The PDK used here is ASAP7 with modified .lib files: the timing, capacitance and power values were changed, while the .lef, .gds and wire RC files are unchanged. All results below are for the modified .lib, and differ from what the original PDK gives.

--- src/rtl/fp_operand_seq_if.sv ---
// Operand-load bus between the integer write path and the FPU operand sequencer.
// Carries load control, the word handshake, and the mantissa-decoder control set.
interface fp_operand_seq_if #(
  parameter int DATA_W = 32
);
  logic              ld_start;
  logic [1:0]        ld_fmt;
  logic              ld_two;
  logic              flush;
  logic              in_valid;
  logic [DATA_W-1:0] in_data;
  logic              in_ready;
  logic [DATA_W-1:0] op_hi;
  logic [DATA_W-1:0] op_lo;
  logic              cyc0_rdy;
  logic              cyc1_rdy;
  logic [2:0]        cyc0_type;
  logic              busy;
  logic              op_done;

  modport master (
    output ld_start, ld_fmt, ld_two, flush,
    output in_valid, in_data,
    input  in_ready, op_hi, op_lo,
    input  cyc0_rdy, cyc1_rdy, cyc0_type,
    input  busy, op_done
  );

  modport slave (
    input  ld_start, ld_fmt, ld_two, flush,
    input  in_valid, in_data,
    output in_ready, op_hi, op_lo,
    output cyc0_rdy, cyc1_rdy, cyc0_type,
    output busy, op_done
  );
endinterface

--- src/rtl/fp_operand_seq.sv ---
// Operand-load sequencer feeding the FPU mantissa decoder.
// Assembles 32-bit words into a 64-bit hold register and pulses cyc0/cyc1 ready.
module fp_operand_seq #(
  parameter int DATA_W = 32
) (
  input logic             clk,
  input logic             reset,
  fp_operand_seq_if.slave bus
);

  typedef enum logic [2:0] {
    S_IDLE,
    S_L0_HI,
    S_L0_LO,
    S_CYC0,
    S_L1_HI,
    S_L1_LO,
    S_CYC1
  } state_t;

  state_t            r_state;
  state_t            w_nxt;
  logic              r_wide;
  logic              r_two;
  logic [2:0]        r_type;
  logic [DATA_W-1:0] r_op_hi;
  logic [DATA_W-1:0] r_op_lo;
  logic              r_in_ready;
  logic              r_busy;
  logic              r_cyc0_rdy;
  logic              r_cyc1_rdy;
  logic              r_done;

  logic [DATA_W-1:0] w_data;
  logic              w_acc;
  logic              w_take;
  logic              w_start;
  logic              w_two;
  logic [2:0]        w_type;

  assign w_data  = bus.in_data;
  assign w_acc   = bus.in_valid & r_in_ready;
  assign w_take  = w_acc & ~bus.flush;
  assign w_start = (r_state == S_IDLE) & (w_nxt == S_L0_HI);
  // Integer formats are always single-operand.
  assign w_two   = bus.ld_two & ~bus.ld_fmt[1];

  always_comb begin
    w_type = 3'd0;
    unique case (1'b1)
      (bus.ld_fmt == 2'd0): w_type = 3'd1;
      (bus.ld_fmt == 2'd1): w_type = w_two ? 3'd0 : 3'd3;
      (bus.ld_fmt == 2'd2): w_type = 3'd4;
      default:              w_type = 3'd2;
    endcase
  end

  always_comb begin
    w_nxt = r_state;
    if (r_state != S_IDLE && bus.flush) begin
      w_nxt = S_IDLE;
    end else begin
      unique case (r_state)
        S_IDLE:
          if (bus.ld_start && !bus.flush) w_nxt = S_L0_HI;
        S_L0_HI:
          if (w_acc) w_nxt = r_wide ? S_L0_LO : S_CYC0;
        S_L0_LO:
          if (w_acc) w_nxt = S_CYC0;
        S_CYC0:
          w_nxt = r_two ? S_L1_HI : S_IDLE;
        S_L1_HI:
          if (w_acc) w_nxt = r_wide ? S_L1_LO : S_CYC1;
        S_L1_LO:
          if (w_acc) w_nxt = S_CYC1;
        S_CYC1:
          w_nxt = S_IDLE;
        default:
          w_nxt = S_IDLE;
      endcase
    end
  end

  always_ff @(posedge clk) begin
    if (reset) begin
      r_state    <= S_IDLE;
      r_wide     <= 1'b0;
      r_two      <= 1'b0;
      r_type     <= 3'd0;
      r_op_hi    <= '0;
      r_op_lo    <= '0;
      r_in_ready <= 1'b0;
      r_busy     <= 1'b0;
      r_cyc0_rdy <= 1'b0;
      r_cyc1_rdy <= 1'b0;
      r_done     <= 1'b0;
    end else begin
      r_state    <= w_nxt;
      r_in_ready <= (w_nxt == S_L0_HI) | (w_nxt == S_L0_LO) |
                    (w_nxt == S_L1_HI) | (w_nxt == S_L1_LO);
      r_busy     <= (w_nxt != S_IDLE);
      r_cyc0_rdy <= (w_nxt == S_CYC0);
      r_cyc1_rdy <= (w_nxt == S_CYC1);
      // CYC0 is only reached from L0_*, so r_two is already latched here.
      r_done     <= ((w_nxt == S_CYC0) & ~r_two) | (w_nxt == S_CYC1);
      if (w_nxt == S_IDLE) r_type <= 3'd0;
      if (w_start) begin
        r_wide  <= bus.ld_fmt[0];
        r_two   <= w_two;
        r_type  <= w_type;
        r_op_hi <= '0;
        r_op_lo <= '0;
      end
      if (w_take) begin
        if (r_state == S_L0_HI || r_state == S_L1_HI) begin
          r_op_hi <= w_data;
          if (!r_wide) r_op_lo <= '0;
        end else begin
          r_op_lo <= w_data;
        end
      end
    end
  end

  assign bus.in_ready  = r_in_ready;
  assign bus.op_hi     = r_op_hi;
  assign bus.op_lo     = r_op_lo;
  assign bus.cyc0_rdy  = r_cyc0_rdy;
  assign bus.cyc1_rdy  = r_cyc1_rdy;
  assign bus.cyc0_type = r_type;
  assign bus.busy      = r_busy;
  assign bus.op_done   = r_done;

endmodule

--- src/flat_wrapper.sv ---
// flat-port wrapper written by rule: the top's interface ports become plain ports
module fp_operand_seq_flat 
#(
  parameter int DATA_W = 32
)
  (clk, reset, bus_ld_start, bus_ld_fmt, bus_ld_two, bus_flush, bus_in_valid, bus_in_data, bus_in_ready, bus_op_hi, bus_op_lo, bus_cyc0_rdy, bus_cyc1_rdy, bus_cyc0_type, bus_busy, bus_op_done);
  fp_operand_seq_if #(.DATA_W(DATA_W)) bus_i ();
  input logic clk;
  input logic reset;
  input wire logic [$bits(bus_i.ld_start)-1:0] bus_ld_start;
  input wire logic [$bits(bus_i.ld_fmt)-1:0] bus_ld_fmt;
  input wire logic [$bits(bus_i.ld_two)-1:0] bus_ld_two;
  input wire logic [$bits(bus_i.flush)-1:0] bus_flush;
  input wire logic [$bits(bus_i.in_valid)-1:0] bus_in_valid;
  input wire logic [$bits(bus_i.in_data)-1:0] bus_in_data;
  output wire logic [$bits(bus_i.in_ready)-1:0] bus_in_ready;
  output wire logic [$bits(bus_i.op_hi)-1:0] bus_op_hi;
  output wire logic [$bits(bus_i.op_lo)-1:0] bus_op_lo;
  output wire logic [$bits(bus_i.cyc0_rdy)-1:0] bus_cyc0_rdy;
  output wire logic [$bits(bus_i.cyc1_rdy)-1:0] bus_cyc1_rdy;
  output wire logic [$bits(bus_i.cyc0_type)-1:0] bus_cyc0_type;
  output wire logic [$bits(bus_i.busy)-1:0] bus_busy;
  output wire logic [$bits(bus_i.op_done)-1:0] bus_op_done;
  assign bus_i.ld_start = bus_ld_start;
  assign bus_i.ld_fmt = bus_ld_fmt;
  assign bus_i.ld_two = bus_ld_two;
  assign bus_i.flush = bus_flush;
  assign bus_i.in_valid = bus_in_valid;
  assign bus_i.in_data = bus_in_data;
  assign bus_in_ready = bus_i.in_ready;
  assign bus_op_hi = bus_i.op_hi;
  assign bus_op_lo = bus_i.op_lo;
  assign bus_cyc0_rdy = bus_i.cyc0_rdy;
  assign bus_cyc1_rdy = bus_i.cyc1_rdy;
  assign bus_cyc0_type = bus_i.cyc0_type;
  assign bus_busy = bus_i.busy;
  assign bus_op_done = bus_i.op_done;
  fp_operand_seq #(.DATA_W(DATA_W)) u_core (.clk(clk), .reset(reset), .bus(bus_i));
endmodule
--- config.mk ---
export PLATFORM = asap7
export DESIGN_NAME = fp_operand_seq_flat
export DESIGN_NICKNAME = d
export VERILOG_FILES = /design/src/rtl/fp_operand_seq_if.sv /design/src/rtl/fp_operand_seq.sv /design/src/flat_wrapper.sv
export SDC_FILE = /design/constraint.sdc
export NUM_CORES = 1
export LEC_CHECK = 0
export BUFFER_PORTS_ARGS = -buffer_cell BUFx2_ASAP7_75t_R
export CORE_AREA = 1 1 10.9 11.1
export CORNER = TC
export DETAILED_ROUTE_END_ITERATION = 6
export DIE_AREA = 0 0 11.9 12.1
export PLACE_DENSITY = 0.89
export SYNTH_ARGS = -nofsm -noshare
export SYNTH_HDL_FRONTEND = slang
export SYNTH_SLANG_ARGS = --single-unit
export TC_NLDM_LIB_FILES = /design/modified/asap7sc7p5t_AO_RVT_TT_nldm_211120.lib /design/modified/asap7sc7p5t_INVBUF_RVT_TT_nldm_220122.lib /design/modified/asap7sc7p5t_OA_RVT_TT_nldm_211120.lib /design/modified/asap7sc7p5t_SIMPLE_RVT_TT_nldm_211120.lib /design/modified/asap7sc7p5t_SEQ_RVT_TT_nldm_220123.lib
--- constraint.sdc ---
# times in ps, capacitances in fF
create_clock -name clk -period 440 [get_ports clk]
set_input_delay 44 -clock clk [delete_from_list [all_inputs] [get_ports clk]]
set_output_delay 44 -clock clk [all_outputs]
set_load 2 [all_outputs]
--- asap7_excerpts/config.mk ---
# Some lines of asap7/config.mk
# A value set with ?= is a default, which the design's own settings replace.
export DONT_USE_CELLS          = *x1p*_ASAP7* *xp*_ASAP7*
export DONT_USE_CELLS          += SDF* ICG*
export IO_PLACER_H             ?= M4
export IO_PLACER_V             ?= M5
export PLACE_DENSITY ?= 0.60
export MIN_ROUTING_LAYER       ?= M2
export MIN_CLK_ROUTING_LAYER   ?= M4
export MAX_ROUTING_LAYER       ?= M7
--- asap7_excerpts/tech.lef ---
# Some lines of asap7/lef/asap7_tech_1x_201209.lef
LAYER M2
  TYPE ROUTING ;
  DIRECTION HORIZONTAL ;
  WIDTH 0.018 ;
  PITCH 0.045 0.036 ;
END M2
LAYER M3
  TYPE ROUTING ;
  DIRECTION VERTICAL ;
  PITCH 0.036 ;
  WIDTH 0.018 ;
END M3
LAYER M4
  TYPE ROUTING ;
  DIRECTION HORIZONTAL ;
  PITCH 0.048 ;
  WIDTH 0.024 ;
END M4
LAYER M5
  TYPE ROUTING ;
  DIRECTION VERTICAL ;
  PITCH 0.048 ;
  WIDTH 0.024 ;
END M5
LAYER M6
  TYPE ROUTING ;
  DIRECTION HORIZONTAL ;
  PITCH 0.064 ;
  WIDTH 0.032 ;
END M6
LAYER M7
  TYPE ROUTING ;
  DIRECTION VERTICAL ;
  PITCH 0.064 ;
  WIDTH 0.032 ;
  TYPE ROUTING ;
  DIRECTION VERTICAL ;
END M7
# Some lines of asap7/lef/asap7sc7p5t_28_R_1x_220121a.lef
SITE asap7sc7p5t
  CLASS CORE ;
  SIZE 0.054 BY 0.270 ;
END asap7sc7p5t
--- asap7_excerpts/setRC.tcl ---
# Some lines of asap7/setRC.tcl
# Resistance in kohm and capacitance in fF, per um of wire. Final timing uses extracted values instead.
set_layer_rc -layer M2 -resistance 4.62311E-02 -capacitance 1.84542E-01
set_layer_rc -layer M3 -resistance 3.63251E-02 -capacitance 1.53955E-01
set_layer_rc -layer M4 -resistance 2.03083E-02 -capacitance 1.89434E-01
set_layer_rc -layer M5 -resistance 1.93005E-02 -capacitance 1.71593E-01
set_layer_rc -layer M6 -resistance 1.18619E-02 -capacitance 1.76146E-01
set_layer_rc -layer M7 -resistance 1.25311E-02 -capacitance 1.47030E-01
set_wire_rc -signal -resistance 3.23151E-02 -capacitance 1.73323E-01
set_wire_rc -clock -resistance 5.13971E-02 -capacitance 1.44549E-01
--- asap7_excerpts/modified/cells.lib ---
/* Modified .lib (not the original ASAP7 values) */
/* An excerpt, not the whole library; the values are the modified ones that the flow read. Cells:
   for some kinds of gate, the type with the most total area after synthesis of the first run. It
   also covers part of the worst setup path after layout of the first run. Delay tables are given
   for some arcs of that path, cut to the rows and columns near its slews and loads. Of an arc's
   conditions, only those that set its delay on the path are kept. The other tables are samples, cut
   to their first index points. All files have the units and conditions of the first. Other cells,
   attributes and tables are omitted. */
/* /design/modified/asap7sc7p5t_AO_RVT_TT_nldm_211120.lib (modified) */
library (asap7sc7p5t_AO_RVT_TT_nldm_211120) {
  delay_model : table_lookup;
  capacitive_load_unit (1,ff);
  leakage_power_unit : "1pW";
  time_unit : "1ps";
  voltage_unit : "1V";
  nom_voltage : 0.7;
  lu_table_template (delay_template_7x7_x1) {
    variable_1 : input_net_transition;
    variable_2 : total_output_net_capacitance;
  }
  power_lut_template (power_template_7x7_x1) {
    variable_1 : input_transition_time;
    variable_2 : total_output_net_capacitance;
  }
  cell (AO221x1_ASAP7_75t_R) {
    area : 0.1458;
    pin (Y) {
      direction : output;
      function : "(A1 * A2) + (B1 * B2) + (C)";
      timing () {
        related_pin : "C";
        timing_sense : positive_unate;
        timing_type : combinational;
        when : "(A1 * !A2 * B1 * !B2)";
        cell_fall (delay_template_7x7_x1) {
          index_1 ("20, 40, 80");
          index_2 ("1.44, 2.88, 5.76");
          values ( \
            "56.4362, 65.5912, 81.4914", \
            "63.7291, 72.9202, 88.6931", \
            "75.3765, 84.9191, 101.129" \
          );
        }
      }
    }
    pin (A1) {
      direction : input;
      capacitance : 0.509663;
      rise_capacitance : 0.502115;
      fall_capacitance : 0.509663;
    }
    pin (A2) {
      direction : input;
      capacitance : 0.472614;
      rise_capacitance : 0.470223;
      fall_capacitance : 0.472614;
    }
    pin (B1) {
      direction : input;
      capacitance : 0.559263;
      rise_capacitance : 0.559057;
      fall_capacitance : 0.559263;
    }
    pin (B2) {
      direction : input;
      capacitance : 0.52375;
      rise_capacitance : 0.52375;
      fall_capacitance : 0.517757;
    }
    pin (C) {
      direction : input;
      capacitance : 0.520191;
      rise_capacitance : 0.513272;
      fall_capacitance : 0.520191;
    }
  }
  cell (AO22x1_ASAP7_75t_R) {
    area : 0.13122;
    leakage_power () {
      value : 60.3213;
    }
    pin (Y) {
      direction : output;
      function : "(A1 * A2) + (B1 * B2)";
      internal_power () {
        related_pin : "B2";
        when : "(!A1 * !A2 * B1)";
        rise_power (power_template_7x7_x1) {
          index_1 ("5, 10, 20");
          index_2 ("0.72, 1.44, 2.88");
          values ( \
            "0.0923366, 0.0961209, 0.0997023", \
            "0.0898188, 0.0932168, 0.0968783", \
            "0.0855634, 0.0878001, 0.091201" \
          );
        }
      }
    }
    pin (A1) {
      direction : input;
      capacitance : 0.403149;
      rise_capacitance : 0.403149;
      fall_capacitance : 0.402555;
    }
    pin (A2) {
      direction : input;
      capacitance : 0.441262;
      rise_capacitance : 0.4366;
      fall_capacitance : 0.441262;
    }
    pin (B1) {
      direction : input;
      capacitance : 0.428687;
      rise_capacitance : 0.428687;
      fall_capacitance : 0.422916;
    }
    pin (B2) {
      direction : input;
      capacitance : 0.457317;
      rise_capacitance : 0.457317;
      fall_capacitance : 0.457098;
    }
  }
}
/* /design/modified/asap7sc7p5t_INVBUF_RVT_TT_nldm_220122.lib (modified) */
library (asap7sc7p5t_INVBUF_RVT_TT_nldm_211120) {
  lu_table_template (delay_template_7x7_x1) {
    variable_1 : input_net_transition;
    variable_2 : total_output_net_capacitance;
  }
  power_lut_template (power_template_7x7_x1) {
    variable_1 : input_transition_time;
    variable_2 : total_output_net_capacitance;
  }
  cell (BUFx2_ASAP7_75t_R) {
    area : 0.0729;
    leakage_power () {
      value : 73.67;
    }
    pin (Y) {
      direction : output;
      function : "A";
    }
    pin (A) {
      direction : input;
      capacitance : 0.432766;
      rise_capacitance : 0.432766;
      fall_capacitance : 0.432726;
    }
  }
  cell (BUFx3_ASAP7_75t_R) {
    area : 0.08748;
    pin (Y) {
      direction : output;
      function : "A";
      timing () {
        related_pin : "A";
        timing_sense : positive_unate;
        timing_type : combinational;
        cell_fall (delay_template_7x7_x1) {
          index_1 ("40, 80, 160");
          index_2 ("1.44, 2.88, 5.76, 11.52");
          values ( \
            "33.592, 36.3635, 40.9573, 48.9272", \
            "43.7944, 46.776, 51.6378, 59.8803", \
            "57.7426, 61.1351, 66.4, 74.9608" \
          );
        }
      }
    }
    pin (A) {
      direction : input;
      capacitance : 0.509968;
      rise_capacitance : 0.509968;
      fall_capacitance : 0.509948;
    }
  }
  cell (INVx1_ASAP7_75t_R) {
    area : 0.04374;
    leakage_power () {
      value : 37.8575;
    }
    pin (Y) {
      direction : output;
      function : "!A";
      timing () {
        related_pin : "A";
        timing_sense : negative_unate;
        timing_type : combinational;
        cell_rise (delay_template_7x7_x1) {
          index_1 ("5, 10, 20");
          index_2 ("0.72, 1.44, 2.88");
          values ( \
            "6.49272, 9.25077, 14.641", \
            "8.1774, 10.9189, 16.2741", \
            "10.8976, 14.3525, 19.8947" \
          );
        }
      }
      internal_power () {
        related_pin : "A";
        rise_power (power_template_7x7_x1) {
          index_1 ("5, 10");
          index_2 ("0.72, 1.44");
          values ( \
            "0.125223, 0.1285", \
            "0.119724, 0.122815" \
          );
        }
      }
    }
    pin (A) {
      direction : input;
      capacitance : 0.502142;
      rise_capacitance : 0.502142;
      fall_capacitance : 0.501914;
    }
  }
}
/* /design/modified/asap7sc7p5t_OA_RVT_TT_nldm_211120.lib (modified) */
library (asap7sc7p5t_OA_RVT_TT_nldm_211120) {
  lu_table_template (delay_template_7x7_x1) {
    variable_1 : input_net_transition;
    variable_2 : total_output_net_capacitance;
  }
  cell (OA211x2_ASAP7_75t_R) {
    area : 0.11664;
    leakage_power () {
      value : 68.1318;
    }
    pin (Y) {
      direction : output;
      function : "(A1 * B * C) + (A2 * B * C)";
      timing () {
        related_pin : "B";
        timing_sense : positive_unate;
        timing_type : combinational;
        when : "(A1 * !A2 * C)";
        cell_rise (delay_template_7x7_x1) {
          index_1 ("20, 40");
          index_2 ("1.44, 2.88, 5.76");
          values ( \
            "45.2161, 51.3433, 61.5784", \
            "52.2073, 58.2216, 68.515" \
          );
        }
      }
    }
    pin (A1) {
      direction : input;
      capacitance : 0.366069;
      rise_capacitance : 0.362342;
      fall_capacitance : 0.366069;
    }
    pin (A2) {
      direction : input;
      capacitance : 0.387681;
      rise_capacitance : 0.387488;
      fall_capacitance : 0.387681;
    }
    pin (B) {
      direction : input;
      capacitance : 0.295359;
      rise_capacitance : 0.295359;
      fall_capacitance : 0.290662;
    }
    pin (C) {
      direction : input;
      capacitance : 0.303341;
      rise_capacitance : 0.303341;
      fall_capacitance : 0.296892;
    }
  }
}
/* /design/modified/asap7sc7p5t_SIMPLE_RVT_TT_nldm_211120.lib (modified) */
library (asap7sc7p5t_SIMPLE_RVT_TT_nldm_211120) {
  lu_table_template (delay_template_7x7_x1) {
    variable_1 : input_net_transition;
    variable_2 : total_output_net_capacitance;
  }
  cell (AND2x2_ASAP7_75t_R) {
    area : 0.08748;
    leakage_power () {
      value : 70.3994;
    }
    pin (Y) {
      direction : output;
      function : "(A * B)";
    }
    pin (A) {
      direction : input;
      capacitance : 0.391494;
      rise_capacitance : 0.391494;
      fall_capacitance : 0.380783;
    }
    pin (B) {
      direction : input;
      capacitance : 0.426321;
      rise_capacitance : 0.42608;
      fall_capacitance : 0.426321;
    }
  }
  cell (AND2x4_ASAP7_75t_R) {
    area : 0.1458;
    pin (Y) {
      direction : output;
      function : "(A * B)";
      timing () {
        related_pin : "A";
        timing_sense : positive_unate;
        timing_type : combinational;
        cell_fall (delay_template_7x7_x1) {
          index_1 ("10, 20");
          index_2 ("2.88, 5.76");
          values ( \
            "27.1397, 31.1233", \
            "31.9267, 35.9328" \
          );
        }
      }
    }
    pin (A) {
      direction : input;
      capacitance : 0.828484;
      rise_capacitance : 0.828484;
      fall_capacitance : 0.810113;
    }
    pin (B) {
      direction : input;
      capacitance : 0.798998;
      rise_capacitance : 0.798215;
      fall_capacitance : 0.798998;
    }
  }
  cell (NAND2x1_ASAP7_75t_R) {
    area : 0.08748;
    leakage_power () {
      value : 51.0919;
    }
    pin (Y) {
      direction : output;
      function : "(!A) + (!B)";
      timing () {
        related_pin : "B";
        timing_sense : negative_unate;
        timing_type : combinational;
        cell_rise (delay_template_7x7_x1) {
          index_1 ("40, 80");
          index_2 ("0.72, 1.44");
          values ( \
            "30.5745, 38.7212", \
            "41.5426, 52.798" \
          );
        }
      }
    }
    pin (A) {
      direction : input;
      capacitance : 0.980281;
      rise_capacitance : 0.980281;
      fall_capacitance : 0.944431;
    }
    pin (B) {
      direction : input;
      capacitance : 0.980428;
      rise_capacitance : 0.978955;
      fall_capacitance : 0.980428;
    }
  }
  cell (NOR3x2_ASAP7_75t_R) {
    area : 0.2916;
    leakage_power () {
      value : 89.9386;
    }
    pin (Y) {
      direction : output;
      function : "(!A * !B * !C)";
      timing () {
        related_pin : "A";
        timing_sense : negative_unate;
        timing_type : combinational;
        cell_rise (delay_template_7x7_x1) {
          index_1 ("5, 10");
          index_2 ("1.44, 2.88");
          values ( \
            "10.521, 13.9005", \
            "12.0232, 15.3849" \
          );
        }
      }
    }
    pin (A) {
      direction : input;
      capacitance : 2.82262;
      rise_capacitance : 2.82262;
      fall_capacitance : 2.81431;
    }
    pin (B) {
      direction : input;
      capacitance : 2.76039;
      rise_capacitance : 2.65235;
      fall_capacitance : 2.76039;
    }
    pin (C) {
      direction : input;
      capacitance : 2.54642;
      rise_capacitance : 2.42654;
      fall_capacitance : 2.54642;
    }
  }
  cell (OR3x1_ASAP7_75t_R) {
    area : 0.08748;
    leakage_power () {
      value : 52.3568;
    }
    pin (Y) {
      direction : output;
      function : "(A) + (B) + (C)";
      timing () {
        related_pin : "A";
        timing_sense : positive_unate;
        timing_type : combinational;
        cell_rise (delay_template_7x7_x1) {
          index_1 ("5, 10, 20");
          index_2 ("0.72, 1.44, 2.88");
          values ( \
            "16.6309, 20.4562, 27.7259", \
            "18.7255, 22.5436, 29.8248", \
            "22.3193, 26.1466, 33.4357" \
          );
        }
      }
    }
    pin (A) {
      direction : input;
      capacitance : 0.479122;
      rise_capacitance : 0.479122;
      fall_capacitance : 0.477424;
    }
    pin (B) {
      direction : input;
      capacitance : 0.44798;
      rise_capacitance : 0.438812;
      fall_capacitance : 0.44798;
    }
    pin (C) {
      direction : input;
      capacitance : 0.448212;
      rise_capacitance : 0.438188;
      fall_capacitance : 0.448212;
    }
  }
  cell (XOR2x1_ASAP7_75t_R) {
    area : 0.17496;
    leakage_power () {
      value : 92.8284;
    }
    pin (Y) {
      direction : output;
      function : "(A * !B) + (!A * B)";
      timing () {
        related_pin : "A";
        timing_sense : positive_unate;
        timing_type : combinational;
        when : "!B";
        cell_rise (delay_template_7x7_x1) {
          index_1 ("5, 10");
          index_2 ("0.72, 1.44, 2.88");
          values ( \
            "27.6751, 32.7511, 42.2045", \
            "30.428, 35.4045, 44.8887" \
          );
        }
      }
    }
    pin (A) {
      direction : input;
      capacitance : 1.50381;
      rise_capacitance : 1.50381;
      fall_capacitance : 1.48775;
    }
    pin (B) {
      direction : input;
      capacitance : 1.50735;
      rise_capacitance : 1.50735;
      fall_capacitance : 1.46599;
    }
  }
}
/* /design/modified/asap7sc7p5t_SEQ_RVT_TT_nldm_220123.lib (modified) */
library (asap7sc7p5t_SEQ_RVT_TT_nldm_220123) {
  lu_table_template (delay_template_7x7) {
    variable_1 : input_net_transition;
    variable_2 : total_output_net_capacitance;
  }
  power_lut_template (passive_power_template_7x1) {
    variable_1 : input_transition_time;
  }
  cell (DFFHQNx1_ASAP7_75t_R) {
    area : 0.2916;
    leakage_power () {
      value : 172.303;
    }
    pin (QN) {
      direction : output;
      function : "IQN";
      timing () {
        related_pin : "CLK";
        timing_sense : non_unate;
        timing_type : rising_edge;
        cell_fall (delay_template_7x7) {
          index_1 ("20, 40, 80");
          index_2 ("0.72, 1.44, 2.88");
          values ( \
            "89.7239, 99.0381, 113.839", \
            "99.7589, 109.059, 123.856", \
            "113.479, 122.83, 137.635" \
          );
        }
      }
    }
    pin (CLK) {
      direction : input;
      capacitance : 0.436757;
      rise_capacitance : 0.43651;
      fall_capacitance : 0.436757;
      internal_power () {
        when : "(!D * !QN)";
        fall_power (passive_power_template_7x1) {
          index_1 ("5, 10, 20");
          values ( \
            "0.642697, 0.638854, 0.632247" \
          );
        }
      }
    }
    pin (D) {
      direction : input;
      capacitance : 0.514116;
      rise_capacitance : 0.514116;
      fall_capacitance : 0.51125;
    }
    ff (IQN,IQNN) {
      clocked_on : "CLK";
      next_state : "!D";
    }
  }
}
# results with the modified .lib
Word-level counts from Yosys, hierarchy flattened
Cells that the tools add are included.
{ "totals": {"elab_cells": 67, "input_bits": 40, "ff_bits": 77, "out_inout_bits": 72} }
{ "op_classes": {"muxes": 21, "eq_ne": 13, "n_reduce_logical": 10, "bitwise": 12} }
{ "op_table": {"columns": ["op", "n"], "rows": [
  ["$mux 32", 7],
  ["$mux 3", 9],
  ["$pmux 3 s6", 1],
  ["$eq 3x3->1 const B", 5],
  ["$eq 3x2->1 const B", 4],
  ["$pmux 3 s3", 1],
  ["$eq 3x1->1 const B", 2],
  ["$logic_not 3->1", 2],
  ["$reduce_bool 3->1", 2],
  ["$and 1x1->1", 5],
  ["$mux 2", 2],
  ["$or 1x1->1", 4],
  ["$not 1->1", 3],
  ["$eq 2x1->1 const B", 1],
  ["$eq 2x2->1 const B", 1],
  ["$logic_and 1x1->1", 2],
  ["$logic_not 2->1", 1],
  ["$reduce_bool 2->1", 1],
  ["$logic_not 1->1", 1],
  ["$logic_or 1x1->1", 1],
  ["$mux 1", 1]
]} }

Logic depth before layout (Yosys ltp)
Gate-level depths: netlist of the first run.
{ "logic_depth": {"word_depth": 11, "depth_mapped": 7} }

Worst setup path after synthesis of the first run
No wires, ideal clock.
{ "synth_timing": {"path_kind": "flip-flop to flip-flop", "from": "register u_core.r_state[2]", "to": "register u_core.r_type[1], in the netlist u_core.bus.cyc0_type[1]", "arrival_ps": 360.0, "n_path_buf": 0, "stages_incl_launch_ff": 7, "required_ps": 402.0, "path_slack_ps": 42.0, "cell_sequence": "DFFHQNx1 > INVx2 > OR4x1 > AO21x2 > NAND2x2 > OA211x2 > AO32x2"} }
{ "synth_between": {"elab_chain_len": 6} }
{ "synth_rtl": {"columns": ["element", "line_no", "text"], "rows": [
  ["from (decl)", "fp_operand_seq.sv:21", "state_t r_state;"],
  ["from (signal assigned)", "fp_operand_seq.sv:98", "r_state <= w_nxt;"],
  ["$eq 3x3->1, or another cell as far along", "fp_operand_seq.sv:63", "unique case (r_state)"],
  ["$pmux 3 s6 / $logic_and 1x1->1 (equally long branches)", "fp_operand_seq.sv:63, fp_operand_seq.sv:60", null],
  ["$mux 3", "fp_operand_seq.sv:60", "if (r_state != S_IDLE && bus.flush) begin"],
  ["$eq 3x1->1", "fp_operand_seq.sv:44", "assign w_start = (r_state == S_IDLE) & (w_nxt == S_L0_HI);"],
  ["$and 1x1->1", "fp_operand_seq.sv:44", null],
  ["$mux 3 / $reduce_bool 2->1 (equally long branches)", null, null],
  ["to (signal assigned)", "fp_operand_seq.sv:110", "r_type <= w_type;"],
  ["to (decl)", "fp_operand_seq.sv:25", "logic [2:0] r_type;"]
]} }
Several ways; a longest one is shown, not always the timed one.
A chain may end at the register's enable or synchronous reset.

Worst setup path after layout of the first run
{ "layout_timing": {"from": "register u_core.r_state[2]", "to": "register u_core.r_in_ready, in the netlist u_core.bus.in_ready"} }
{ "layout_between": {"elab_chain_len": 7} }
{ "layout_rtl": {"columns": ["element", "line_no", "text"], "rows": [
  ["$eq 3x3->1, or another cell as far along", "fp_operand_seq.sv:63", null],
  ["$pmux 3 s6 / $logic_and 1x1->1 (equally long branches)", "fp_operand_seq.sv:63, fp_operand_seq.sv:60", null],
  ["$mux 3 *", "fp_operand_seq.sv:60", null],
  ["$eq 3x1->1 / $eq 3x2->1 (equally long branches)", "fp_operand_seq.sv:99", "r_in_ready <= (w_nxt == S_L0_HI) | (w_nxt == S_L0_LO) |"],
  ["$or 1x1->1 (2 in a row)", "fp_operand_seq.sv:99", null],
  ["$or 1x1->1 *", "fp_operand_seq.sv:100", "(w_nxt == S_L1_HI) | (w_nxt == S_L1_LO);"],
  ["to (signal assigned)", "fp_operand_seq.sv:99", null],
  ["to (decl)", "fp_operand_seq.sv:28", "logic r_in_ready;"]
]} }
Mark *: on every way between the ends. The rest lies on a longest branch, timed or not.

Use of the excerpt's cells after synthesis of the first run
{ "synth_cell_usage": {"columns": ["lib_cell", "n", "total_area_um2"], "rows": [
  ["DFFHQNx1", 77, 22.453],
  ["AO22x1", 32, 4.199],
  ["INVx1", 79, 3.455],
  ["AND2x2", 36, 3.149],
  ["NAND2x1", 35, 3.062],
  ["OR3x1", 32, 2.799],
  ["BUFx2", 17, 1.239],
  ["AND2x4", 5, 0.729],
  ["BUFx3", 8, 0.700],
  ["OA211x2", 4, 0.467],
  ["NOR3x2", 1, 0.292],
  ["XOR2x1", 1, 0.175],
  ["AO221x1", 1, 0.146],
  ["types not in the excerpt (18)", 68, 7.727],
  ["all cells", 396, 50.593]
]} }

Cell delays on the worst setup path of the routed design of the first run
Loads are pin plus wire capacitance. Wire resistance can move a delay away from a plain table lookup.
{ "layout_launch": {"path_kind": "flip-flop to flip-flop", "launch_clk_at_ps": 73.7} }
{ "layout_path_arcs": {"columns": ["lib_cell", "arc", "edge_in_out", "input_wire_delay_ps", "in_slew_ps", "fanout", "output_load_fF", "arc_delay_ps", "out_arrival_ps"], "rows": [
  ["DFFHQNx1", "CLK -> QN", "rise -> fall", 0.0, 39.8, 2, 2.41, 118.8, 192.5],
  ["BUFx3", "A -> Y", "fall -> fall", 0.1, 57.4, 5, 4.19, 42.8, 235.4],
  ["AND2x4", "A -> Y", "fall -> fall", 0.5, 19.3, 3, 2.81, 31.4, 267.4],
  ["AND4x2", "D -> Y", "fall -> fall", 0.1, 12.6, 11, 8.15, 42.5, 310.1],
  ["AO221x1", "C -> Y", "fall -> fall", 1.0, 42.8, 5, 3.80, 78.5, 389.5],
  ["NAND2x1", "B -> Y", "fall -> rise", 0.7, 52.2, 1, 0.74, 34.1, 424.3],
  ["OA211x2", "B -> Y", "rise -> rise", 0.1, 37.2, 1, 0.97, 49.3, 473.6]
]} }
{ "layout_capture": {"arrival_ps": 473.8, "required_ps": 491.6, "path_slack_ps": 17.8} }

# results with the modified .lib
==> results of run 1 <==
## worst max-delay path: stages (launching register included)
cell	delay, ps
DFFHQNx1	119
BUFx3	43
AND2x4	31
AND4x2	43
AO221x1	78
NAND2x1	34
OA211x2	49
## metrics by stage
| step | utilization | instances | setup WS, ps | cell area, sq um | total power [mW] |
|---|---|---|---|---|---|
| 3_3_place_gp | 0.6059 | 564 | 37.98 | 59.49 | 0.2853 |
| 3_5_place_dp | 0.6059 | 564 | 26.61 | 59.49 | 0.2859 |
| 6_report | 0.6446 | 615 | 17.79 | 63.29 | 0.3820 |
| 2_1_floorplan | - | 396 | 42.04 | 50.59 | 0.2729 |
| 4_1_cts | 0.6432 | 613 | 23.07 | 63.15 | 0.3826 |
| 5_1_grt | 0.6446 | 615 | 9.821 | 63.29 | 0.3929 |
## where the power goes
group	leakage (nW)	internal (mW)	switching, mW	total (mW)
combinational	23.9	0.0201	0.0235	0.0437
clock	0.782	0.0341	0.0678	0.102
sequential	12.7	0.235	0.00150	0.236
## kinds of logic (layout without fill, tap and decap cells)
| logic type | Yosys count | after routing | synth area share |
|---|---|---|---|
| buffers and inverters | 110 | 255 | 0.1210 |
| AOI/OAI and AO/OA | 85 | 85 | 0.2037 |
| xor gates and xnor gates | 1 | 1 | 0.003458 |
| and+or+nand+nor | 123 | 123 | 0.2280 |
| DFF | 77 | 77 | 0.4438 |
## sequential cells by signal, summed over array words and instances, names as in the netlist, 3 cells and up
signal and count:
u_core.bus.cyc0_type 3, u_core.bus.op_hi 32, u_core.bus.op_lo 32, u_core.r_state 3
## cell usage in the layout, fill, tap and decap left out, drive strengths merged
cell    Yosys  layout
XOR2        1       1
AOI211      1       1
NAND2      37      37
AND4        4       4
OR4         1       1
NOR3        2       2
AOI21      33      33
DFFHQN     77      77
OR3        32      32
AND2       41      41
AO221       1       1
AO22       32      32
INV        81      86
NOR2        3       3
AO21        7       7
AND3        3       3
OA21        2       2
AOI22       1       1
BUF        29     169
AO32        4       4
OA211       4       4
## layout make-up
| cell class | instances | area (sq um) | area share |
|---|---|---|---|
| clock buffer | 11 | 0.8602 | 0.01359 |
| clock inverter | 5 | 0.3937 | 0.006220 |
| inverter | 81 | 3.601 | 0.05690 |
| multi-input combinational | 209 | 22.02 | 0.3478 |
| sequential | 77 | 22.45 | 0.3548 |
| tap | 74 | 2.158 | 0.03409 |
| timing repair buffer | 158 | 11.81 | 0.1866 |
## path summary, 6_finish.rpt
kind / end / startpoint / slack, ps / cells after the start
max reg2reg: u_core.bus.in_ready / u_core.r_state[2] / 18 / 6
min reg2reg: u_core.bus.op_hi[21] / u_core.bus.op_hi[21] / 107 / 2
max: u_core.bus.in_ready / u_core.r_state[2] / 18 / 6
min: u_core.r_state[2] / bus_flush / 12 / 3
## routing by layer
metal,vias to the layer above,share of wire,GRT usage,routed length [um]
M4,85,0.10,0.03587,108
M3,238,0.49,0.1887,516
M2,1968,0.34,0.1797,356
M1,1539,-,-,-
M5,0,0.068,0.04918,72
M7,-,0,0,0
M6,0,0,0,0
## repair_timing
item                      CTS  global route
gates resized for setup     0             0
hold buffers               33             2
hold endpoints to repair   33             2
==> reports/metrics.csv, run 1 <==
metric,value,unit
status,completed,
drt-total-wl,1052,um
synth_cell_type_count,31,
synth_largest_area_cell,DFFHQNx1,
dieHeight,12.10,um
place.gp.congestion,0.5413,
grt_use_total,0.09254,
grt_max_degree,37,
syn-cell-area,50.59,sq um
critPathLaunchType,flip-flop,
port_buffers,111,
syn2layout_area_growth,25.10,%
nets,576,
vdd_drop_max,0.002200,V
synthTopCellsByArea,"DFFHQNx1, AO22x1, AOI21x1",
ys.flop_type,DFFHQNx1,
syn_avg_cell_area,0.1278,sq um
endpoint_kind,flip-flop,
coreArea,98.18,sq um
crit_type,reg2reg,
grt_setup_unrepaired,no,
ant_nets,0,
drtIter0Drc,40,
drc_errors,0,
tns,0,ps
clkTransAtPathRegs,40,ps
fp.dieW,11.90,um
cts_root_buf,BUFx2,
synth_nets,436,
drv_cap,0,
num_vias,3830,
p_leak,37.31,nW
htreeDepth,3,
wl_per_cell,1.711,um
min_path_type,in2reg,
min_period,422.2,ps
cellPowerDensity,6036,mW/mm^2
crit_required,492,ps
rows,37,
fmax,2369,MHz
yosysWarnings,1,
whs,11.87,ps
synth_seq_cells,77,
maxSlewHeadroom,0.3874,
clkLatencyLatePin,75,ps
via_per_inst,6.228,
ios,112,
yosysMostFrequentCell,INVx1,
drtPass1Iterations,2,
crit_arrival,474,ps
grt_pass1_wl,1713,um
grt.overflow.total,0,
cts_made_buffers,9,
grt_pass1_vias,3911,
place_hpwl,751.3,um
clock-sinks,77,
die_area,144.0,sq um
fillerInstances,498,
yosysSeqAreaShare,0.4438,
clock_skew,6.413,ps
slew_viol_final,0,
crit_fanout,11,
layout-drive-gt1-share,0.4251,
synth_common_cells,"INVx1, DFFHQNx1, AND2x2, NAND2x1, AOI21x1",
synthDominantCellAreaShare,0.4438,
synthCells,396,
fin_crit_sh,0.9596,
setup-violations-final,0,
diodes,0,
hold_viol,0,
initial_utilization,0.5153,
synth-async-reset-ratio,0,
clk_path_buf_depth,2,
worstMarginPinSlew,196.0,ps
cts_tree,built,
postCtsSetupBuffers,0,
Power figures use the tool's default switching activity.
==> run 2, diff against run 1 <==
Settings changed: CTS_CLUSTER_DIAMETER set to 8.
Clock period 440 ps to 450 ps, I/O delays scaled along.
# results with the modified .lib
==> run 2 against run 1 <==
Effect of this change: clock power about the same; core utilization down 0.24 points; count of clock-buffer cells in the layout up 2; global-route usage down 0.16 points; fmax up 0.15%; critical path type unchanged; non-clock buffer count down 2; sequential share of layout area up 0.13 points; first-iteration DRC count up 98%; setup slack better by 11 ps; final cell count down 0.49%; power down 2.5%; routed wire length down 1.5%; critical endpoint is now u_core.bus.op_hi[5].
==> reports/metrics.csv, run 2 (same netlist as run 1, synthesis figures left out) <==
metric,value,unit,change
place_hpwl,739.4,um,-1.6%
ios,112,,unchanged
fp.dieW,11.90,um,unchanged
maxSlewHeadroom,0.3894,,+0.002040
hold_viol,0,,unchanged
clkLatencyLatePin,74,ps,about the same
htreeDepth,3,,unchanged
status,completed,,
tns,0,ps,unchanged
initial_utilization,0.5153,,unchanged
dieHeight,12.10,um,unchanged
p_leak,37.05,nW,-0.68%
detailedPlace.worstSlack,39.73,ps,+13.12 ps
coreArea,98.18,sq um,unchanged
ant_nets,0,,unchanged
grtUsagem3,0.1843,,-0.004414
layout_common_cells,"BUFx2, INVx1, DFFHQNx1",,
grt_setup_unrepaired,no,,
vdd_drop_max,0.002155,V,-2.1%
drt-total-wl,1036,um,-1.5%
fin_util,0.6423,,-0.002376
cts_made_buffers,9,,unchanged
cts_tree,built,,
grt_pass1_vias,3822,,-2.3%
drtIter0Drc,79,,+98%
syn2layout_area_growth,24.64,%,
clock_skew,6.066,ps,-0.3462 ps
finalPower,0.3726,mW,-2.5%
ff2ff_path_depth,6,,unchanged
crit_required,494,ps,+2 ps
r2r-end,u_core.bus.op_hi[5],,
layout-drive-gt1-share,0.4219,,-0.003206
nets,574,,-0.35%
use_m4,0.03359,,-0.002277
diodes,0,,unchanged
use_m2,0.1790,,-0.0006461
wl_per_cell,1.693,um,-1.0%
grt_max_degree,37,,unchanged
grt_use_total,0.09093,,-0.001609
whs_path_depth,3,,unchanged
fin_crit_sh,0.9368,,-0.02273
clkTransAtPathRegs,39,ps,about the same
hp-start,bus_ld_fmt[1],,
ctsResizeCount,0,,unchanged
slew_viol_final,0,,unchanged
endpoint_kind,flip-flop,,
via_per_inst,6.095,,-2.1%
register_area,22.45,sq um,unchanged
worst_slack,28.42,ps,+10.63 ps
drv_cap,0,,unchanged
cellPowerDensity,5908,mW/mm^2,-2.1%
setup-violations-final,0,,unchanged
fmax,2372,MHz,+0.15%
worstMarginPinSlew,195.4,ps,-0.6529 ps
grt.overflow.total,0,,unchanged
die_area,144.0,sq um,unchanged
drc_errors,0,,unchanged
mostFrequentLayoutCell,BUFx2,,
min_to,u_core.bus.cyc0_type[2],,
clock-sinks,77,,unchanged
multiInputGateArea,22.02,sq um,unchanged
crit_fanout,34,,+23
clk_path_buf_depth,2,,unchanged
place.gp.congestion,0.5336,,-1.4%
postCtsSetupBuffers,0,,unchanged
grt-busiest-layer,M3,,
min_period,421.6,ps,-0.6319 ps
fillerInstances,473,,-5.0%
reg2reg_slack,28,ps,+11 ps
rows,37,,unchanged
grt_pass1_wl,1686,um,-1.6%
num_vias,3730,,-2.6%
crit_type,reg2reg,,
critPathLaunchType,flip-flop,,
drtPass1Iterations,4,,+2
port_buffers,111,,unchanged
min_path_type,in2reg,,
cts_root_buf,BUFx2,,
r2r-start,u_core.r_state[2],,
crit_arrival,465,ps,-8 ps
run 2: layer usage:
layer / part of all wire / wire length (um) / vias up
M6: 0 / 0 / 0
M7: 0 / 0 / -
M2: 0.34 / 356 / 1915
M4: 0.093 / 96 / 73
M1: - / - / 1533
M5: 0.067 / 69 / 0
M3: 0.50 / 513 / 209
run 2: worst max path at each step:
stage                            from                 endpoint  cells after the start
floorplan           u_core.r_state[2]  u_core.bus.cyc0_type[1]                      6
global placement    u_core.r_state[2]  u_core.bus.cyc0_type[1]                      7
detailed placement  u_core.r_state[2]       u_core.bus.op_done                      6
CTS                 u_core.r_state[0]      u_core.bus.op_hi[4]                      6
global route        u_core.r_state[2]      u_core.bus.op_hi[8]                      6
finish              u_core.r_state[2]      u_core.bus.op_hi[5]                      6
run 2: what timing repair did:
item / 4_1_cts / 5_1_grt
hold endpoints to repair: 31 / 2
hold buffers: 31 / 2
endpoints found under the setup margin: 0 / 0
run 2: layout make-up:
type | count | area share
multi-input combinational | 209 | 0.3491
tap | 74 | 0.03422
timing repair buffer | 156 | 0.1840
clock buffer | 13 | 0.01711
inverter | 81 | 0.05711
clock inverter | 2 | 0.002312
sequential | 77 | 0.3561
run 2: critical path, stage by stage, from the launching register on:
cell      delay (ps)
DFFHQNx1         119
XOR2x1            50
AND2x4            36
AND4x1            44
BUFx3             61
NAND2x1           39
AOI21x1           27
run 2: power by group:
group	internal (mW)	leakage [nW]	switching (mW)	total, mW
Clock	0.0379	0.712	0.0611	0.0990
Combinational	0.0194	23.7	0.0229	0.0424
Sequential	0.230	12.7	0.00142	0.231
Total	0.287	37.1	0.0854	0.373
run 2: per-stage QoR:
stage | hold WS, ps | area (sq um) | cells
2_1_floorplan | 65.15 | 50.59 | 396
3_3_place_gp | 92.18 | 59.43 | 564
3_5_place_dp | 92.59 | 59.43 | 564
4_1_cts | 0.2666 | 62.91 | 610
5_1_grt | 0.6603 | 63.06 | 612
6_report | 8.160 | 63.06 | 612
==> run 3, diff against run 2 <==
Settings changed: CAP_MARGIN set to 20, CORE_AREA 1 1 10.9 11.1 to 1 1 14.1 14.3, DIE_AREA 0 0 11.9 12.1 to 0 0 15.1 15.3, PLACE_DENSITY 0.89 to 0.61.
# results with the modified .lib
==> run 3 against run 2 <==
Effect of this change: via count fell by 2.7%; first-iteration DRC count shrank 62%; largest power group unchanged; sequential power barely moved; global-route usage shrank 3.1 points; cell area fell by 2.1%; count of clock-buffer cells in the layout shrank 1.
==> reports/metrics.csv, run 3 (same netlist as run 1, synthesis figures left out) <==
metric,value,unit,change
drt-total-wl,1095,um,+5.7%
crit_type,reg2reg,,
via_per_inst,6.012,,-1.4%
hold_viol,0,,unchanged
fin_crit_sh,0.9458,,+0.008928
startpoint,u_core.r_state[2],,
use_m2,0.1245,,-0.05454
die_area,231.0,sq um,+60%
crit_path_max_incr_delay,120,ps,about the same
hp-start,bus_in_data[26],,
share_comb_of_total_power,0.098,,-0.016
postCtsSetupBuffers,0,,unchanged
fp.dieW,15.10,um,+27%
r2r-start,u_core.r_state[2],,
maxSlewHeadroom,0.3070,,-0.08245
dieHeight,15.30,um,+26%
nets,543,,-5.4%
rows,48,,+30%
net-switching-power,0.08956,mW,+4.8%
whs,5.115,ps,-3.045 ps
grt_max_degree,37,,unchanged
fmax,2350,MHz,-0.94%
port_buffers,111,,unchanged
slew_viol_final,0,,unchanged
swShare,0.2307,,+0.001403
drc_errors,0,,unchanged
diodes,0,,unchanged
multiInputGateArea,22.02,sq um,unchanged
use_m4,0.02617,,-0.007422
crit_arrival,468,ps,+3 ps
wl_per_cell,1.813,um,+7.1%
ctsResizeCount,0,,unchanged
grt_pass1_wl,1746,um,+3.6%
clock-sinks,77,,unchanged
crit_chain,XOR2x1 -> AND2x4 -> AND4x1 -> BUFx3 -> NAND2x1 -> AOI21x1,,
initial_utilization,0.2987,,-0.2166
grt-busiest-layer,M2,,
crit_required,493,ps,about the same
grt_pass1_vias,3699,,-3.2%
status,completed,,
cellPowerDensity,6289,mW/mm^2,+6.4%
num_vias,3631,,-2.7%
grtUsagem3,0.1161,,-0.06823
power_frac_seq,0.597,,-0.024
grt_use_total,0.06040,,-0.03053
grt.overflow.total,0,,unchanged
p_leak,36.15,nW,-2.5%
grt_setup_unrepaired,no,,
drtPass1Iterations,2,,-2
crit_family,simple AND/OR/NAND/NOR gates,,
clock_skew,4.403,ps,-1.664 ps
clkLatencyLatePin,74,ps,about the same
worstMarginPinSlew,221.8,ps,+26.39 ps
min_period,425.6,ps,+4.017 ps
clkPwrFrac,0.304,,+0.038
cts_tree,built,,
layout-drive-gt1-share,0.3878,,-0.03414
critPathLaunchType,flip-flop,,
crit_fanout,34,,unchanged
slowest_stage,DFFHQNx1,,
tns,0,ps,unchanged
register_area,22.45,sq um,unchanged
coreArea,169.4,sq um,+72%
layout_common_cells,"BUFx2, INVx1, DFFHQNx1",,
endpoint_kind,flip-flop,,
fillerInstances,865,,+83%
ios,112,,unchanged
ant_nets,0,,unchanged
clk_path_buf_depth,2,,unchanged
drv_cap,0,,unchanged
cts_made_buffers,9,,unchanged
vdd_drop_max,0.001590,V,-26%
min_path_type,in2reg,,
setup-violations-final,0,,unchanged
place.gp.congestion,0.5427,,+1.7%
clkTransAtPathRegs,28,ps,-12 ps
path_buf_inv,1,,unchanged
cts_root_buf,BUFx4,,
htreeDepth,3,,unchanged
syn2layout_area_growth,22.02,%,
place_hpwl,817.7,um,+11%
drtIter0Drc,30,,-62%
mostFrequentLayoutCell,BUFx2,,
p_int,0.2986,mW,+4.0%
[run 3: changes by cell type in the layout (fill, tap and decap cells not counted)]
cell	before	now
INVx4	1	3
BUFx3	11	12
BUFx4	3	10
BUFx2	153	113
BUFx6f	1	0
BUFx4f	1	2
[run 3: metrics by stage]
stage	instance area, sq um	utilization	std cells	total power, mW	setup slack (ps)
after global placement	60.01	0.3543	586	0.2798	39.65
after global routing	61.73	0.3645	604	0.4003	2.448
after floorplan	50.59	-	396	0.2668	52.04
after CTS	61.59	0.3636	602	0.3916	27.66
after detailed placement	60.01	0.3543	586	0.2801	32.77
final	61.73	0.3645	604	0.3882	24.41
[run 3: worst paths after layout]
check                                            end  depth (start not counted)  slack [ps]
worst max register to register  u_core.bus.op_hi[29]                          6          24
worst min-delay path            u_core.bus.op_hi[26]                          3           5
worst max-delay path            u_core.bus.op_hi[29]                          6          24
worst min register to register  u_core.bus.op_hi[23]                          2         108
[run 3: what timing repair did]
item,CTS,global route
hold buffers,0,2
endpoints found under the hold margin,0,2
setup endpoints to repair,0,0
[run 3: worst min-delay path: stages]
cell and delay, ps:
BUFx2 19, NAND2x1 23, AOI21x1 19
[run 3: cell type report]
cell class / count / share of cell area
sequential: 77 / 0.3637
timing repair buffer: 125 / 0.1504
multi-input combinational: 209 / 0.3566
tap: 96 / 0.04535
clock inverter: 4 / 0.005196
inverter: 81 / 0.05834
clock buffer: 12 / 0.02031
[run 3: power groups by stage]
stage / Combinational [mW] / Clock (mW) / Sequential, mW
floorplan: 0.0250 / 0 / 0.242
global placement: 0.0380 / 0 / 0.242
detailed placement: 0.0382 / 0 / 0.242
CTS: 0.0384 / 0.121 / 0.232
global route: 0.0405 / 0.128 / 0.232
finish: 0.0382 / 0.118 / 0.232
[run 3: metal layers]
metal	wire length, um	share of wire	vias to the layer above
M3	492	0.45	191
M4	97	0.089	74
M1	-	-	1472
M5	66	0.060	0
M6	0	0	0
M2	439	0.40	1894
M7	0	0	-
